`config.mk`:
```
export PLATFORM = asap7
export DESIGN_NAME = approx_adder_pipe_monitor
export DESIGN_NICKNAME = d
export VERILOG_FILES = /design/src/rtl/approx_adder_pipe_monitor.sv
export SDC_FILE = /design/constraint.sdc
export NUM_CORES = 1
export LEC_CHECK = 0
export BUFFER_PORTS_ARGS = -buffer_cell BUFx4_ASAP7_75t_R
export CORE_ASPECT_RATIO = 1.5
export CORE_MARGIN = 1
export CORE_UTILIZATION = 50
export CORNER = BC
export CTS_BUF_LIST = BUFx4_ASAP7_75t_R
export CTS_CLUSTER_SIZE = 28
export DETAILED_ROUTE_END_ITERATION = 8
export PLACE_DENSITY = 0.81
export SYNTH_ARGS = -nofsm -noshare
export SYNTH_HDL_FRONTEND = slang
export SYNTH_SLANG_ARGS = --single-unit
```
`constraint.sdc`:
```
# times in ps, capacitances in fF
create_clock -name clk -period 259 [get_ports clk]
set_input_delay 38.85 -clock clk [delete_from_list [all_inputs] [get_ports clk]]
set_output_delay 38.85 -clock clk [all_outputs]
set_load 2 [all_outputs]
```
`src/rtl/approx_adder_pipe_monitor.sv`:
```
`default_nettype none
// ============================================================================
// Module   : approx_adder_pipe_monitor
// Purpose  : Two-stage pipelined lower-part-OR approximate adder with a
//            run-time error monitor. Each result carries its
//            exact-vs-approximate error distance and a threshold-violation
//            flag. Saturating statistics accumulate on every output transfer.
// Revision : 1.0 - initial release
// ============================================================================
module approx_adder_pipe_monitor #(
  parameter int WIDTH       = 4,
  parameter int APPROX_BITS = 2,
  parameter int ET          = 2,
  parameter int CNT_W       = 16
) (
  input  logic             clk,
  input  logic             rst_n,
  // operand side
  input  logic             in_valid,
  output logic             in_ready,
  input  logic [WIDTH-1:0] in_a,
  input  logic [WIDTH-1:0] in_b,
  input  logic             approx_en,
  // result side
  output logic             out_valid,
  input  logic             out_ready,
  output logic [WIDTH:0]   out_sum,
  output logic [WIDTH:0]   out_err,
  output logic             out_viol,
  // statistics
  input  logic             clr_stats,
  output logic [CNT_W-1:0] sample_cnt,
  output logic [CNT_W-1:0] viol_cnt,
  output logic [WIDTH:0]   max_err
);

  localparam int SW    = WIDTH + 1;
  localparam int K     = APPROX_BITS;
  // The threshold is compared at no less than 32 bits so that a threshold
  // wider than the error word never truncates.
  localparam int CMP_W = (SW > 32) ? SW : 32;
  localparam logic [CMP_W-1:0] C_ET = CMP_W'(ET);

  // Stage 1: raw operands and mode bit
  logic             r_s1_valid;
  logic [WIDTH-1:0] r_s1_a;
  logic [WIDTH-1:0] r_s1_b;
  logic             r_s1_en;

  // Stage 2: selected sum, error distance and violation flag
  logic             r_s2_valid;
  logic [SW-1:0]    r_s2_sum;
  logic [SW-1:0]    r_s2_err;
  logic             r_s2_viol;

  // Statistics
  logic [CNT_W-1:0] r_sample_cnt;
  logic [CNT_W-1:0] r_viol_cnt;
  logic [SW-1:0]    r_max_err;

  // Handshake / datapath wires
  logic             w_s2_free;
  logic             w_s1_free;
  logic             w_xfer;
  logic [SW-1:0]    w_exact;
  logic [SW-1:0]    w_approx;
  logic [SW-1:0]    w_diff;
  logic [SW-1:0]    w_sum;
  logic [SW-1:0]    w_err;
  logic             w_viol;

  // --------------------------------------------------------------------------
  // Handshake: a stage may load when it is empty or its content moves on in
  // the same cycle. in_ready is purely combinational so the pipe streams one
  // beat per cycle without bubbles.
  // --------------------------------------------------------------------------
  assign w_s2_free = !r_s2_valid || out_ready;
  assign w_s1_free = !r_s1_valid || w_s2_free;
  assign in_ready  = w_s1_free;
  assign w_xfer    = r_s2_valid && out_ready;

  // --------------------------------------------------------------------------
  // Exact reference sum, carried at full WIDTH+1 bits.
  // --------------------------------------------------------------------------
  assign w_exact = {1'b0, r_s1_a} + {1'b0, r_s1_b};

  // --------------------------------------------------------------------------
  // Approximate sum. The low K bits are the bitwise OR of the operands; the
  // AND of the top approximated bit pair feeds the exact upper adder as its
  // carry-in to recover most of the lost carry.
  // --------------------------------------------------------------------------
  generate
    if (K == 0) begin : g_exact_only
      assign w_approx = w_exact;
    end else if (K >= WIDTH) begin : g_all_approx
      assign w_approx = {r_s1_a[WIDTH-1] & r_s1_b[WIDTH-1], r_s1_a | r_s1_b};
    end else begin : g_lower_or
      logic [K-1:0]       w_low;
      logic               w_cin;
      logic [WIDTH-K:0]   w_high;
      assign w_low    = r_s1_a[K-1:0] | r_s1_b[K-1:0];
      assign w_cin    = r_s1_a[K-1] & r_s1_b[K-1];
      assign w_high   = {1'b0, r_s1_a[WIDTH-1:K]} + {1'b0, r_s1_b[WIDTH-1:K]}
                      + {{(WIDTH-K){1'b0}}, w_cin};
      assign w_approx = {w_high, w_low};
    end
  endgenerate

  // --------------------------------------------------------------------------
  // Mode selection and error distance. In exact mode the reported error is
  // zero because the exact sum is what leaves the block.
  // --------------------------------------------------------------------------
  assign w_diff = (w_exact >= w_approx) ? (w_exact - w_approx)
                                        : (w_approx - w_exact);
  assign w_sum  = r_s1_en ? w_approx : w_exact;
  assign w_err  = r_s1_en ? w_diff : '0;
  assign w_viol = CMP_W'(w_err) > C_ET;

  // Stage 1 register: capture an operand beat whenever the stage can load.
  always_ff @(posedge clk or negedge rst_n) begin
    if (!rst_n) begin
      r_s1_valid <= 1'b0;
      r_s1_a     <= '0;
      r_s1_b     <= '0;
      r_s1_en    <= 1'b0;
    end else if (w_s1_free) begin
      r_s1_valid <= in_valid;
      if (in_valid) begin
        r_s1_a  <= in_a;
        r_s1_b  <= in_b;
        r_s1_en <= approx_en;
      end
    end
  end

  // Stage 2 register: results only change when the stage frees, so they hold
  // stable under backpressure.
  always_ff @(posedge clk or negedge rst_n) begin
    if (!rst_n) begin
      r_s2_valid <= 1'b0;
      r_s2_sum   <= '0;
      r_s2_err   <= '0;
      r_s2_viol  <= 1'b0;
    end else if (w_s2_free) begin
      r_s2_valid <= r_s1_valid;
      if (r_s1_valid) begin
        r_s2_sum  <= w_sum;
        r_s2_err  <= w_err;
        r_s2_viol <= w_viol;
      end
    end
  end

  // Statistics: clear wins over a simultaneous transfer; counters stick at
  // all-ones instead of wrapping.
  always_ff @(posedge clk or negedge rst_n) begin
    if (!rst_n) begin
      r_sample_cnt <= '0;
      r_viol_cnt   <= '0;
      r_max_err    <= '0;
    end else if (clr_stats) begin
      r_sample_cnt <= '0;
      r_viol_cnt   <= '0;
      r_max_err    <= '0;
    end else if (w_xfer) begin
      if (r_sample_cnt != {CNT_W{1'b1}}) begin
        r_sample_cnt <= r_sample_cnt + 1'b1;
      end
      if (r_s2_viol && (r_viol_cnt != {CNT_W{1'b1}})) begin
        r_viol_cnt <= r_viol_cnt + 1'b1;
      end
      if (r_s2_err > r_max_err) begin
        r_max_err <= r_s2_err;
      end
    end
  end

  assign out_valid  = r_s2_valid;
  assign out_sum    = r_s2_sum;
  assign out_err    = r_s2_err;
  assign out_viol   = r_s2_viol;
  assign sample_cnt = r_sample_cnt;
  assign viol_cnt   = r_viol_cnt;
  assign max_err    = r_max_err;

endmodule
`default_nettype wire

```
* Word-level counts from Yosys, hierarchy flattened *
Cells that the tools add are included.
W data, S select, Z words.

word-level totals
  output and inout port bits = 50
  bits in registers = 59
  input bits = 14
  logic and storage cells = 52

operators by class
  muxes and demuxes = 12
  reduce and logical (&&, ||, !) cells = 15
  $lt $le $gt $ge = 3
  add/subtract/negate cells = 7
  bitwise gates (word level) = 2
  eq/ne operators = 2

operators with widths
  operator                 number
  $mux W16                 6
  $add A16 B1 Y16 const B  2
  $ne A16 B16 Y1 const B   2
  $mux W5                  6
  $reduce_and A2 Y1        5
  $sub A5 B5 Y5            2
  $reduce_bool A2 Y1       4
  $add A4 B4 Y5            1
  $ge A5 B5 Y1             1
  $gt A5 B2 Y1 const B     1
  $gt A5 B5 Y1             1
  $add A2 B2 Y3            1
  $add A3 B1 Y3            1
  $logic_and A1 B1 Y1      2
  $logic_not A1 Y1         2
  $logic_or A1 B1 Y1       2
  $or A2 B2 Y2             1
  $and A1 B1 Y1            1

* Depth between registers and ports, before layout *
  depth in word-level cells = 6
  mapped depth = 6
  depth with buffers taken out = 6

* Worst setup path after synthesis *
OpenSTA, ideal clock, no wires.

  path type = reg2reg
  start = reg r_sample_cnt[1], in the netlist sample_cnt[1]
  end = reg r_sample_cnt[3], in the netlist sample_cnt[3]
  arrival = 197.9 ps
  stages on the path, launching flop included = 6
  path slack = 46.3 ps
  period minus slack after synthesis = 212.7 ps
  library setup time = 14.8 ps
  required time = 244.2 ps
  path buffers = 0
  cells stage by stage = DFFASRHQNx1 > OR5x1 > OR4x2 > OAI21x1 > OR2x2 > AND3x2

on the way
  word-level cells in the longest chain between the ends = 4
  elaborated cells between the ends (all ways) = 7
  those cells by class = add/sub: 1; eq/ne: 1; mux: 3; reduce/logical: 2

RTL lines
  item                    line  source
  start, declared         57    logic [CNT_W-1:0] r_sample_cnt;
  start signal, assigned  167   r_sample_cnt <= r_sample_cnt + 1'b1;
  $add A16 B1 Y16         167
  $mux W16                166   if (r_sample_cnt != {CNT_W{1'b1}}) begin
  $mux W16                165   end else if (w_xfer) begin
  $mux W16                161   end else if (clr_stats) begin

Several ways; a longest one is shown, not always the timed one. The select of a mux whose other input is x is not followed.
A chain may end at the register's enable or synchronous reset.

* Worst setup path in the final report *
  start = reg r_sample_cnt[0], in the netlist sample_cnt[0]
  end = reg r_sample_cnt[3], in the netlist sample_cnt[3]

The elaborated chain is that of the path after synthesis.

==> impl_metrics.toml <==
[outcome]
status = "finished, final reports clean"

[detailed_routing]
vias_per_cell = 5.740
dr_total_vias = 2629
dr.pass1.iters = 3
ant_nets = 0
wl_per_cell_um = 1.517
drc = 0
routed_wirelength_um = 695
drt_iter0_markers = 33

[timing]
skew_ps = 3.911
worstMarginPinSlew_ps = 105.0
finalSetupViolCount = 0
rsz0062_at_grt = "false"
drv_slew = 0
fin_crit_ps = 228.1
setup_tns_ps = 0
slew_headroom_pct = 67.18
timing.final.hold_violations = 0
finalCritPeriodShare_pct = 88.08
fmax_mhz = 4383

[finish]
nNetsFinal = 394
syn2layout_area_growth_pct = 26.73
antenna_cells = 0
instances_no_fill = 458
drive_gt1_share_pct = 27.11

[floorplan]
die_y_um = 12.76
pin_count = 64
core_area_um2 = 75.06
die_x_um = 9.170
rows = 39
die_area_um2 = 117.0
initial_core_util_pct = 51.38

[yosys]
synth_area_um2 = 38.56
yosysWarnings = 1
netlist_instances = 273
synth_top_flop_cell = "DFFASRHQNx1"
synthArstFlopShare_pct = 100.0
ys_ff_latch = 53
yosysUniqueCellTypes = 33
synth_area_per_cell_um2 = 0.1413
synth_seq_area_share_pct = 52.10

[setup_path]
r2r-start = "sample_cnt[0]$_DFFE_PN0P_"
critPathLaunch = "sample_cnt[0]$_DFFE_PN0P_"
start_kind = "register"
cp_data_required_time_ps = 292
worstSetupEndpointType = "register"
worstPathArrival_ps = 261
path_buf_inv = 0
path_max_fanout = 7
worstPathCellList = "OR5x1 > OR4x2 > OAI21x1 > OR2x2 > AND3x2"
crit_slowest_cell = "DFFASRHQNx1"
crit_family = "simple AND/OR/NAND/NOR gates"
path_class = "reg2reg"
ff2ff_setup_slack_ps = 31
max_stage_delay_ps = 62

[clocking]
tritoncts = "done"
cts_root_buffer = "BUFx4"
cts.repair.resized = 0
clock_tree.buffer_depth = 2
cts_hold_buf = 0
cts_buffers = 5
path_clk_slew_ps = 22
postCtsSetupBuffers = 0
cts.htree.levels = 2
clkSinkCount = 53
clock_latency_ps = 45

[pwr]
ir_worst_vdd_v = 0.003005
p_per_area_mw_per_mm2 = 11220
power_leakage_nw = 22.73

[grt]
grtUsageTotal_pct = 7.560
grt_overflow_total = 0
grt_start_max_net_pins = 54
grt_pass1_wl_mm = 1.151
grt_pass1_vias = 2568

[placed_design]
dp.cells = 450
io_buffers = 59
place.gp.congestion = 0.5663
dp.final_hpwl_um = 536.1

[job]
maxCapViolations = 0

[worst_hold_path]
hold_path.class = "in2async"
area by class of cell:
class / count / area (um2)
Fill cell: 403 / 26.19
Sequential cell: 53 / 20.09
Multi-Input combinational cell: 151 / 14.92
Timing Repair Buffer: 60 / 6.109
Tie cell: 57 / 2.493
Tap cell: 78 / 2.274
Inverter: 51 / 2.231
Clock buffer: 5 / 0.5103
Clock inverter: 3 / 0.2479
final timing paths:
check / end / depth (start not counted)
worst min register to register: out_sum[4]$_DFFE_PN0P_ / 1
min in group clk: r_s1_b[0]$_DFFE_PN0P_ / 2
worst max-delay path: sample_cnt[3]$_DFFE_PN0P_ / 5
worst min-delay path: sample_cnt[11]$_DFFE_PN0P_ / 1
max in group asynchronous: sample_cnt[2]$_DFFE_PN0P_ / 1
worst max register to register: sample_cnt[3]$_DFFE_PN0P_ / 5
through the flow:
step                hold WS (ps)  utilization [%]  total power, W  instance area (um2)  setup WS (ps)
floorplan                  21.95                -       0.0003569                40.97          46.33
global placement           39.83            64.10       0.0003950                48.11          40.00
detailed placement         40.30            64.10       0.0003964                48.11          36.71
CTS                        8.327            65.11       0.0005529                48.87          33.48
global route               4.681            65.11       0.0005685                48.87          26.67
finish                     4.073            65.11       0.0005484                48.87          30.86
state kept, by name, indices dropped and copies added (netlist names):
register	flops
sample_cnt	16
viol_cnt	16
out_sum	5
r_s1_a	4
r_s1_b	4
max_err	3
out_err	2
out_valid	1
r_s1_en	1
r_s1_valid	1
routing by layer:
layer / global-route usage, % / wire length (um) / vias up
M1: - / - / 1019
M2: 14.91 / 241 / 1418
M3: 16.56 / 367 / 152
M4: 2.908 / 60 / 40
M5: 2.509 / 25 / 0
M6: 0 / 0 / 0
M7: 0 / 0 / -
Yosys cell counts (3+ instances only):
cell type | instances | area share (%)
AND2x2 | 6 | 1.4
AND3x1 | 8 | 1.8
AO21x1 | 22 | 5.0
AO32x1 | 3 | 0.91
BUFx2 | 15 | 2.8
DFFASRHQNx1 | 53 | 52
INVx1 | 51 | 5.8
MAJx2 | 3 | 1.0
NAND2x1 | 8 | 1.8
NOR2x1 | 37 | 8.4
OA211x2 | 6 | 1.8
OA21x2 | 5 | 1.3
OAI21x1 | 9 | 2.7
OR2x2 | 6 | 1.4
OR3x1 | 12 | 2.7
OR4x1 | 10 | 2.6
XNOR2x2 | 3 | 1.2
logic make-up after synthesis:
family / after synthesis / synth area share, %
buffers and inverters: 67 / 8.998
XOR/XNOR: 4 / 1.664
other: 2 / 0.2268
AND/OR/NAND/NOR: 93 / 21.93
adder cells (fa/ha/maj): 4 / 1.550
flip-flops: 53 / 52.10
AO/OA/AOI/OAI: 50 / 13.53
layout by cell type, fill, tap and decap left out, drive strengths merged, types with 3 or more instances in the layout:
cell type	netlist	routed
AND2	6	6
OR3	12	12
OR4	11	11
AO32	3	3
OAI21	9	9
BUF	16	65
DFFASRHQN	53	53
MAJ	3	3
TIEHI	1	53
NAND2	8	8
OA211	6	6
TIELO	1	4
AO21	22	22
OA21	5	5
NOR2	38	38
INV	51	54
XNOR2	3	3
AND3	9	9
OR2	7	7
where the power goes:
part	leakage, nW	switching (W)	internal [W]
clock network	0.560	0.000105	0.0000539
registers	5.56	0.0000210	0.000222
logic	16.6	0.0000737	0.0000724
total	22.7	0.000200	0.000348
Power figures use the tool's default switching activity.
